[config.mk]
export PLATFORM = asap7
export DESIGN_NAME = lib_switch_allocator_rr
export DESIGN_NICKNAME = d
export VERILOG_FILES = /design/src/rtl/lib_switch_allocator_rr.sv
export SDC_FILE = /design/constraint.sdc
export NUM_CORES = 1
export LEC_CHECK = 0
export BUFFER_PORTS_ARGS = -buffer_cell BUFx2_ASAP7_75t_R
export CORE_ASPECT_RATIO = 0.8
export CORE_MARGIN = 0.75
export CORE_UTILIZATION = 30
export CORNER = BC
export DETAILED_ROUTE_END_ITERATION = 10
export GPL_TIMING_DRIVEN = 0
export PLACE_DENSITY = 0.5
export SLEW_MARGIN = 25
export SYNTH_ARGS = -nofsm -noshare
export SYNTH_HDL_FRONTEND = slang
export SYNTH_SLANG_ARGS = --single-unit
[constraint.sdc]
# times in ps, capacitances in fF
create_clock -name clk -period 415 [get_ports clk]
set_input_delay 83 -clock clk [delete_from_list [all_inputs] [get_ports clk]]
set_output_delay 83 -clock clk [all_outputs]
set_load 1 [all_outputs]
[src/rtl/lib_switch_allocator_rr.sv]
// Separable switch allocator for a wormhole crossbar.
// Each output keeps its own IDLE/LOCKED state, an owner and a round-robin
// pointer. Grants are combinational from registered state, so a flit can be
// granted in the same cycle it requests. A non-tail grant locks the output
// to that input until its tail flit transfers.
module lib_switch_allocator_rr #(
  parameter int N = 4,
  parameter int M = 4
) (
  input  logic                  clk,
  input  logic                  reset_n,
  input  logic                  ce,
  input  logic [0:N-1][0:M-1]   i_req,
  input  logic [0:N-1]          i_tail,
  input  logic [0:M-1]          i_ready,
  output logic [0:M-1][0:N-1]   o_sel,
  output logic [0:N-1]          o_gnt
);

  localparam int W = (N > 1) ? $clog2(N) : 1;

  typedef enum logic {
    ST_IDLE   = 1'b0,
    ST_LOCKED = 1'b1
  } state_t;

  // Outputs are forced to zero while held in reset or with the clock disabled.
  logic                 w_en;
  logic [0:N-1]         w_valid;
  logic [0:M-1][0:N-1]  w_rq;

  assign w_en = ce & reset_n;

  // Next round-robin position after v, wrapping at N.
  function automatic logic [W-1:0] f_inc(input logic [W-1:0] v);
    return (v == W'(N - 1)) ? '0 : v + 1'b1;
  endfunction

  // A request counts only if it names exactly one output; anything else is
  // ignored so a corrupted header cannot grab several outputs at once.
  // w_rq is the transposed request matrix: w_rq[m][n] = input n wants m.
  genvar gi, gj;
  generate
    for (gi = 0; gi < N; gi++) begin : g_in
      assign w_valid[gi] = (i_req[gi] != '0) &&
                           ((i_req[gi] & (i_req[gi] - 1'b1)) == '0);
      for (gj = 0; gj < M; gj++) begin : g_col
        assign w_rq[gj][gi] = w_valid[gi] & i_req[gi][gj];
      end
    end
  endgenerate

  generate
    for (gi = 0; gi < M; gi++) begin : g_out
      state_t          r_state, w_state_next;
      logic [W-1:0]    r_owner, w_owner_next;
      logic [W-1:0]    r_ptr, w_ptr_next;
      logic [0:N-1]    w_sel;
      logic            w_found;
      logic [W-1:0]    w_win;

      // Arbitration and next-state: rotating search from ptr when idle,
      // owner-only forwarding when locked.
      always_comb begin
        w_sel        = '0;
        w_state_next = r_state;
        w_owner_next = r_owner;
        w_ptr_next   = r_ptr;
        w_found      = 1'b0;
        w_win        = '0;
        case (r_state)
          ST_IDLE: begin
            if (i_ready[gi]) begin
              for (int k = 0; k < N; k++) begin
                int           idx;
                logic [W-1:0] cand;
                idx = int'(r_ptr) + k;
                if (idx >= N) idx = idx - N;
                cand = W'(idx);
                if (!w_found && w_rq[gi][cand]) begin
                  w_found = 1'b1;
                  w_win   = cand;
                end
              end
              if (w_found) begin
                w_sel[w_win] = 1'b1;
                if (i_tail[w_win]) begin
                  w_ptr_next = f_inc(w_win);
                end else begin
                  w_state_next = ST_LOCKED;
                  w_owner_next = w_win;
                end
              end
            end
          end
          ST_LOCKED: begin
            // Stalls (owner not requesting or output busy) keep the lock.
            if (w_rq[gi][r_owner] && i_ready[gi]) begin
              w_sel[r_owner] = 1'b1;
              if (i_tail[r_owner]) begin
                w_state_next = ST_IDLE;
                w_ptr_next   = f_inc(r_owner);
              end
            end
          end
          default: begin
            w_state_next = ST_IDLE;
          end
        endcase
      end

      // State register: reset drops any lock and restarts arbitration at 0.
      always_ff @(posedge clk or negedge reset_n) begin
        if (!reset_n) begin
          r_state <= ST_IDLE;
          r_owner <= '0;
          r_ptr   <= '0;
        end else if (ce) begin
          r_state <= w_state_next;
          r_owner <= w_owner_next;
          r_ptr   <= w_ptr_next;
        end
      end

      assign o_sel[gi] = w_en ? w_sel : '0;
    end
  endgenerate

  // An input transfers when any output selects it.
  always_comb begin
    o_gnt = '0;
    for (int n = 0; n < N; n++) begin
      for (int m = 0; m < M; m++) begin
        o_gnt[n] = o_gnt[n] | o_sel[m][n];
      end
    end
  end

endmodule

==> flow_summary.ini, run 1 <==
[route]
wl_per_cell_um = 2.29
vias = 4328
ant_nets = 0
wirelength_mm = 1.25
drtIter0Drc = 119
vias_per_cell = 7.93
m2_length_um = 552
drcViolationCount = 0
dr_wl_m3_um = 565
first_pass_iters = 4
m4_length_um = 113

[timing]
timing.hold.ws_ps = 51.1
maxSlewHeadroom_pct = 69.5
skew_ps = 0.863
fin_crit_sh_pct = 96.2
fmaxAchievable_ghz = 2.51
tightest_slew_ps = 97.5
hold_viol = 0
final.setup.tns_ps = 0
drv_slew = 0
fin_crit_ps = 399
rsz0062_at_grt = false
setup-violations-final = 0

[synth]
synth_top_area_share_pct = 16.9
synth_area_um2 = 44.8
synth.area.top_cells = DFFASRHQNx1, AND3x1, NAND2x1, AO21x1, OA21x2
syn_inst = 401
seq_area_frac_synth_pct = 16.9
yosysWarnings = 1
ys_types = 44
synth.avg_cell_area_um2 = 0.112
synth_seq_cells = 20
ys.flop_type = DFFASRHQNx1
synth_top_area_cell = DFFASRHQNx1
ys_async_sr_fraction_pct = 100

[clock_network]
root_buffer = BUFx4
postCtsSetupBuffers = 0
cts.sinks = 20
path_clk_slew_ps = 18
clk_latency_ps = 40
cts_buffer_depth = 2
ctsResizeCount = 0
cts_buffers = 3
holdBufCountCts = 0
cts_tree = done
h-tree-depth = 1

[cells_and_area]
fin_nets = 495
final_core_util_pct = 35.0
layout_commonest_cell = BUFx2
n_antenna_cell = 0
fin_area_um2 = 51.4
layout_common_cells = BUFx2, INVx1, AND3x1
multi_input_area_um2 = 33.3
fillers = 759
area_delta_synth_final_pct = 14.8
drive_gt1_share_pct = 33.0
regArea_um2 = 7.58

[worst_setup_path]
ff2ff_setup_slack_ps = 166
cp.required_ps = 332
crit_arrival_ps = 316
cp-start-kind = input port
worstSetupPathType = in -> out
critPathMaxFanout = 7
end_kind = output port

[power_and_ir_drop]
comb_power_share_pct = 68.9
seqPwrFrac_pct = 24.2
total_power_mw = 0.619
clockPowerShare_pct = 6.8
p_sw_share_pct = 46.0
p_int_mw = 0.334
peakVddDrop_v = 0.00197
power_density_nw_per_um2 = 12100
p_leak_nw = 30.8
power_switching_mw = 0.285

[global_route]
grt_pass1_wl_mm = 1.92
grt.overflow.total = 0
grt_max_degree = 27
grtUsageTotal_pct = 8.04
grt_pass1_vias = 3821

[outcome]
outcome = complete, no violations

[floorplanning]
die_h_um = 12.4
start_util_pct = 30.5
rows = 40
dieWidth_um = 15.2
coreArea_um2 = 147
pin_count = 47
design.die.area_um2 = 188

[flow_run]
drv_cap = 0

[place]
place_congestion = 0.580
placed_area_um2 = 51.1
hpwl_um = 990
portBuffers = 43

[min_path]
hold_path_class = reg -> reg
-- synthesized netlist by cell type, types with 2 or more instances --
| library cell | count |
|---|---|
| OA21x2 | 20 |
| OA22x2 | 2 |
| AOI21x1 | 11 |
| AOI22x1 | 6 |
| BUFx2 | 17 |
| AO21x1 | 24 |
| AND2x2 | 22 |
| DFFASRHQNx1 | 20 |
| NAND2x1 | 33 |
| INVx1 | 41 |
| AO221x1 | 6 |
| OR3x1 | 18 |
| OR4x1 | 20 |
| AOI211x1 | 4 |
| AND4x1 | 10 |
| OA211x2 | 17 |
| OR4x2 | 2 |
| AO222x2 | 2 |
| AND3x1 | 40 |
| XNOR2x2 | 2 |
| NOR3x1 | 3 |
| AOI221x1 | 5 |
| AO22x1 | 4 |
| OR2x2 | 5 |
| NOR2x1 | 17 |
| AO32x1 | 16 |
| BUFx6f | 3 |
| AO221x2 | 2 |
| AND3x2 | 2 |
| OAI21x1 | 11 |
| BUFx3 | 3 |
-- registers in the layout, summed over array words and instances (netlist names) --
register       cells
g_out.r_owner      8
g_out.r_ptr        8
g_out.r_state      4
-- layout make-up --
class | instances | share of cell area [%]
Buffer | 23 | 3.78
Tie cell | 20 | 1.70
Multi-Input combinational cell | 315 | 64.9
Clock buffer | 3 | 0.596
Inverter | 42 | 3.60
Timing Repair Buffer | 43 | 6.10
Sequential cell | 20 | 14.8
Tap cell | 80 | 4.54
-- worst max-delay path: stages --
cell     delay [ps]
BUFx2            17
INVx2             7
OR4x2            41
AO221x1          28
AOI22x1          27
NOR3x1           23
AO32x1           30
AND3x2           17
OR4x1            24
BUFx2            14
-- power groups by stage --
| stage | clock network, mW | logic [mW] | registers (mW) |
|---|---|---|---|
| finish | 0.0424 | 0.427 | 0.150 |
| global route | 0.0459 | 0.446 | 0.153 |
| CTS | 0.0435 | 0.425 | 0.150 |
| detailed placement | 0 | 0.424 | 0.152 |
| global placement | 0 | 0.422 | 0.152 |
| floorplan | 0 | 0.375 | 0.147 |
-- cell families (layout without fill, tap and decap cells) --
group	Yosys count	count (layout)	synth area share (%)
other cells	1	20	0.0977
compound gates	134	134	36.2
flops	20	20	16.9
simple gates	178	178	37.2
xor+xnor	3	3	1.07
buf+inv	65	111	8.47
-- path summary, 6_finish.rpt --
kind                                     startpoint  cells after the start                 to
worst min-delay path              g_out[0].r_ptr[0]                      1  g_out[0].r_ptr[0]
worst min register to register    g_out[0].r_ptr[0]                      1  g_out[0].r_ptr[0]
worst max-delay path                       i_req[8]                     10           o_gnt[2]
max in group asynchronous                   reset_n                      1  g_out[2].r_ptr[1]
min in group asynchronous                   reset_n                      1  g_out[1].r_ptr[1]
worst max register to register  g_out[1].r_owner[0]                      8  g_out[1].r_ptr[1]
-- metal layers --
layer  up-vias  global-route usage, %  part of all wire, %
M5           0                  0.970                  1.5
M7           -                      0                    0
M3         273                   15.2                   45
M1        1621                      -                    -
M4          32                   2.39                  9.0
M6           0                      0                    0
M2        2402                   20.6                   44
-- stage by stage --
step | std cells | setup slack [ps]
final | 546 | 16.0
after global placement | 543 | 19.8
after floorplan | 420 | 64.2
after global routing | 546 | 9.16
after CTS | 546 | 18.6
after detailed placement | 543 | 19.8
(Power assumes the default switching activity.)
==> run 2, diff against run 1 <==
- PLACE_DENSITY: 0.5 -> unset
==> flow_summary.ini, run 2 (synthesized netlist as in run 1, its figures left out) <==
[timing]
fin_crit_sh_pct = 95.4
fin_crit_ps = 396
skew_ps = 1.04
timing.hold.ws_ps = 50.0
final.setup.tns_ps = 0
rsz0062_at_grt = false
fmaxAchievable_ghz = 2.53
drv_slew = 0
maxSlewHeadroom_pct = 70.5
tightest_slew_ps = 94.4
setup-violations-final = 0
hold_viol = 0

[global_route]
grt_max_degree = 27
grt.overflow.total = 0
grt_pass1_vias = 3817
grtUsageTotal_pct = 7.75
grt_pass1_wl_mm = 1.87

[clock_network]
postCtsSetupBuffers = 0
h-tree-depth = 1
ctsResizeCount = 0
clk_latency_ps = 40
cts_buffers = 3
cts.sinks = 20
root_buffer = BUFx4
cts_buffer_depth = 2
cts_tree = done
holdBufCountCts = 0
path_clk_slew_ps = 17

[floorplanning]
start_util_pct = 30.5
dieWidth_um = 15.2
coreArea_um2 = 147
die_h_um = 12.4
rows = 40
pin_count = 47
design.die.area_um2 = 188

[place]
placed_area_um2 = 51.1
portBuffers = 43
hpwl_um = 975
place_congestion = 0.597

[worst_setup_path]
crit_arrival_ps = 313
worstSetupPathType = in -> out
end_kind = output port
path_common_cell = BUFx2
cp.required_ps = 332
critPathMaxStageDelay_ps = 41
critPathMaxFanout = 7
cp.buffers_inverters = 3
critPathSlowestCell = OR4x2
crit_chain = BUFx2 -> INVx2 -> OR4x2 -> AO221x1 -> AOI22x1 -> NOR3x1 -> AO32x1 -> AND3x2 -> OR4x1 -> BUFx2
cp-start-kind = input port
r2r_start = g_out[1].r_owner[0]
startpoint = i_req[8]
cp_top_family = simple AND/OR/NAND/NOR gates

[flow_run]
drv_cap = 0

[outcome]
outcome = complete, no violations

[power_and_ir_drop]
peakVddDrop_v = 0.00222
power_density_nw_per_um2 = 12000
p_leak_nw = 30.8

[cells_and_area]
largestRegisters = g_out.r_owner x8, g_out.r_ptr x8, g_out.r_state x4
fin_area_um2 = 51.4
layout_commonest_cell = BUFx2
fin_nets = 495
layout_common_cells = BUFx2, INVx1, AND3x1
drive_gt1_share_pct = 33.0
n_antenna_cell = 0
area_delta_synth_final_pct = 14.8
fillers = 718

[min_path]
min-delay-start = g_out[0].r_ptr[0]
hold_path_class = reg -> reg

[route]
wl_per_cell_um = 2.22
wirelength_mm = 1.21
vias_per_cell = 7.93
ant_nets = 0
first_pass_iters = 4
drcViolationCount = 0
drtIter0Drc = 99
vias = 4330
[run 2: final cells by class]
type / count / area, um2 / share of cell area (%)
well taps: 80 / 2.33 / 4.54
multi-input cells: 315 / 33.3 / 64.9
plain buffers: 23 / 1.94 / 3.78
flip-flops and latches: 20 / 7.58 / 14.8
clock buffers: 3 / 0.306 / 0.596
repair buffers: 43 / 3.13 / 6.10
inverters: 42 / 1.85 / 3.60
tie cells: 20 / 0.875 / 1.70
[run 2: per-layer routing]
layer	vias to the layer above	track usage [%]	wire [um]	share of wire, %
M2	2370	19.3	501	41
M7	-	0	0	0
M6	0	0	1	0.083
M3	297	15.1	561	46
M4	40	2.03	118	9.7
M5	2	1.24	28	2.3
M1	1621	-	-	-
[run 2: worst paths after layout]
kind	end	slack (ps)	depth (start not counted)
max in group asynchronous	g_out[2].r_owner[1]	340	1
hold reg to reg	g_out[0].r_ptr[0]	50	1
hold / removal	g_out[0].r_ptr[0]	50	1
setup / recovery	o_gnt[2]	19	10
min in group asynchronous	g_out[1].r_ptr[0]	53	1
setup reg to reg	g_out[1].r_ptr[1]	166	8
[run 2: power by group]
part           leakage [nW]  switching (mW)  internal, mW
sequential             2.37          0.0303         0.120
combinational          28.2           0.231         0.196
clock                 0.228          0.0227        0.0175
[run 2: metrics by stage]
stage,util [%],std cells,worst slack [ps],total power [mW]
5_1_grt,35.0,546,12.4,0.643
6_report,35.0,546,19.2,0.618
3_3_place_gp,34.7,543,23.1,0.570
3_5_place_dp,34.7,543,22.3,0.576
2_1_floorplan,-,420,64.2,0.522
4_1_cts,35.0,546,22.0,0.617
==> run 3, diff against run 2 <==
- BUFFER_PORTS_ARGS: -buffer_cell BUFx2_ASAP7_75t_R -> -buffer_cell BUFx3_ASAP7_75t_R
==> flow_summary.ini, run 3 (synthesized netlist as in run 1, its figures left out) <==
[place]
hpwl_um = 970
place_inst = 543
portBuffers = 43
place_congestion = 0.589
post-place-ws_ps = 25.8

[route]
vias = 4286
vias_per_cell = 7.85
m2_length_um = 499
wirelength_mm = 1.21
drcViolationCount = 0
drtIter0Drc = 106
ant_nets = 0
wl_per_cell_um = 2.21
m4_length_um = 121
first_pass_iters = 4
dr_wl_m3_um = 550

[worst_setup_path]
crit_arrival_ps = 311
cp.required_ps = 332
critPathMaxFanout = 7
worstSetupPathType = in -> out
cp-start-kind = input port
end_kind = output port

[timing]
fin_ws_ps = 21.4
fmaxAchievable_ghz = 2.54
setup-violations-final = 0
tightest_slew_ps = 68.1
timing.hold.ws_ps = 43.9
hold_viol = 0
fin_crit_ps = 394
skew_ps = 0.699
drv_slew = 0
maxSlewHeadroom_pct = 78.7
rsz0062_at_grt = false
final.setup.tns_ps = 0
fin_crit_sh_pct = 94.8

[power_and_ir_drop]
p_leak_nw = 32.0
power_density_nw_per_um2 = 12000
total_power_mw = 0.623
power_switching_mw = 0.285
peakVddDrop_v = 0.00189
p_sw_share_pct = 45.8
comb_power_share_pct = 69.2
seqPwrFrac_pct = 24.2
p_int_mw = 0.337
clockPowerShare_pct = 6.6

[global_route]
grt_pass1_wl_mm = 1.86
grt.overflow.total = 0
grt_max_degree = 27
grt_pass1_vias = 3845
grtUsageTotal_pct = 7.72

[clock_network]
cts_tree = done
ctsResizeCount = 0
postCtsSetupBuffers = 0
path_clk_slew_ps = 17
cts_buffer_depth = 2
clk_latency_ps = 40
root_buffer = BUFx4
cts_buffers = 3
h-tree-depth = 1
holdBufCountCts = 0
cts.sinks = 20

[floorplanning]
coreArea_um2 = 147
design.die.area_um2 = 188
dieWidth_um = 15.2
start_util_pct = 30.5
die_h_um = 12.4
pin_count = 47
rows = 40

[cells_and_area]
drive_gt1_share_pct = 33.0
fin_nets = 495
layout_common_cells = BUFx3, INVx1, AND3x1
area_delta_synth_final_pct = 16.2
largestRegisters = g_out.r_owner x8, g_out.r_ptr x8, g_out.r_state x4
layout_commonest_cell = BUFx3
stdcell_count = 546
n_antenna_cell = 0

[outcome]
outcome = complete, no violations

[min_path]
hold_path_class = in -> async

[flow_run]
drv_cap = 0
==> run 3: final timing paths <==
path | slack (ps) | to | start | depth (start not counted)
worst min register to register | 50 | g_out[0].r_ptr[0] | g_out[0].r_ptr[0] | 1
worst min-delay path | 44 | g_out[1].r_ptr[0] | reset_n | 1
worst max register to register | 165 | g_out[1].r_ptr[1] | g_out[1].r_owner[0] | 8
max in group asynchronous | 352 | g_out[0].r_owner[1] | reset_n | 1
worst max-delay path | 21 | o_gnt[2] | i_req[8] | 10
min in group clk | 50 | g_out[0].r_ptr[0] | g_out[0].r_ptr[0] | 1
==> run 3: per-layer routing <==
metal / track usage, % / part of all wire (%) / vias up
M7: 0 / 0 / -
M6: 0 / 0 / 0
M5: 1.47 / 2.7 / 0
M4: 2.20 / 10 / 47
M3: 14.8 / 46 / 273
M2: 19.2 / 41 / 2345
M1: - / - / 1621
==> run 3: layout make-up <==
class	instances	area [um2]
Tie cell	20	0.875
Multi-Input combinational cell	315	33.3
Inverter	42	1.85
Tap cell	80	2.33
Fill cell	781	95.0
Clock buffer	3	0.306
Timing Repair Buffer	43	3.76
Buffer	23	1.94
Sequential cell	20	7.58
==> run 3: per-stage QoR <==
step / instance area, um2 / utilization (%)
floorplan: 45.6 / -
global placement: 51.7 / 35.2
detailed placement: 51.7 / 35.2
CTS: 52.0 / 35.4
global route: 52.0 / 35.4
finish: 52.0 / 35.4
==> run 3: worst max-delay path, cell delays in order <==
cell,delay (ps)
BUFx3,14
INVx2,6
OR4x2,41
AO221x1,28
AOI22x1,26
NOR3x1,23
AO32x1,30
AND3x2,17
OR4x1,24
BUFx3,14
==> run 3: power by group through the flow <==
stage | logic, mW | registers (mW) | clock network [mW]
3_3_place_gp | 0.422 | 0.152 | 0
2_1_floorplan | 0.375 | 0.147 | 0
6_report | 0.431 | 0.151 | 0.0409
3_5_place_dp | 0.427 | 0.152 | 0
5_1_grt | 0.450 | 0.153 | 0.0438
4_1_cts | 0.428 | 0.150 | 0.0416
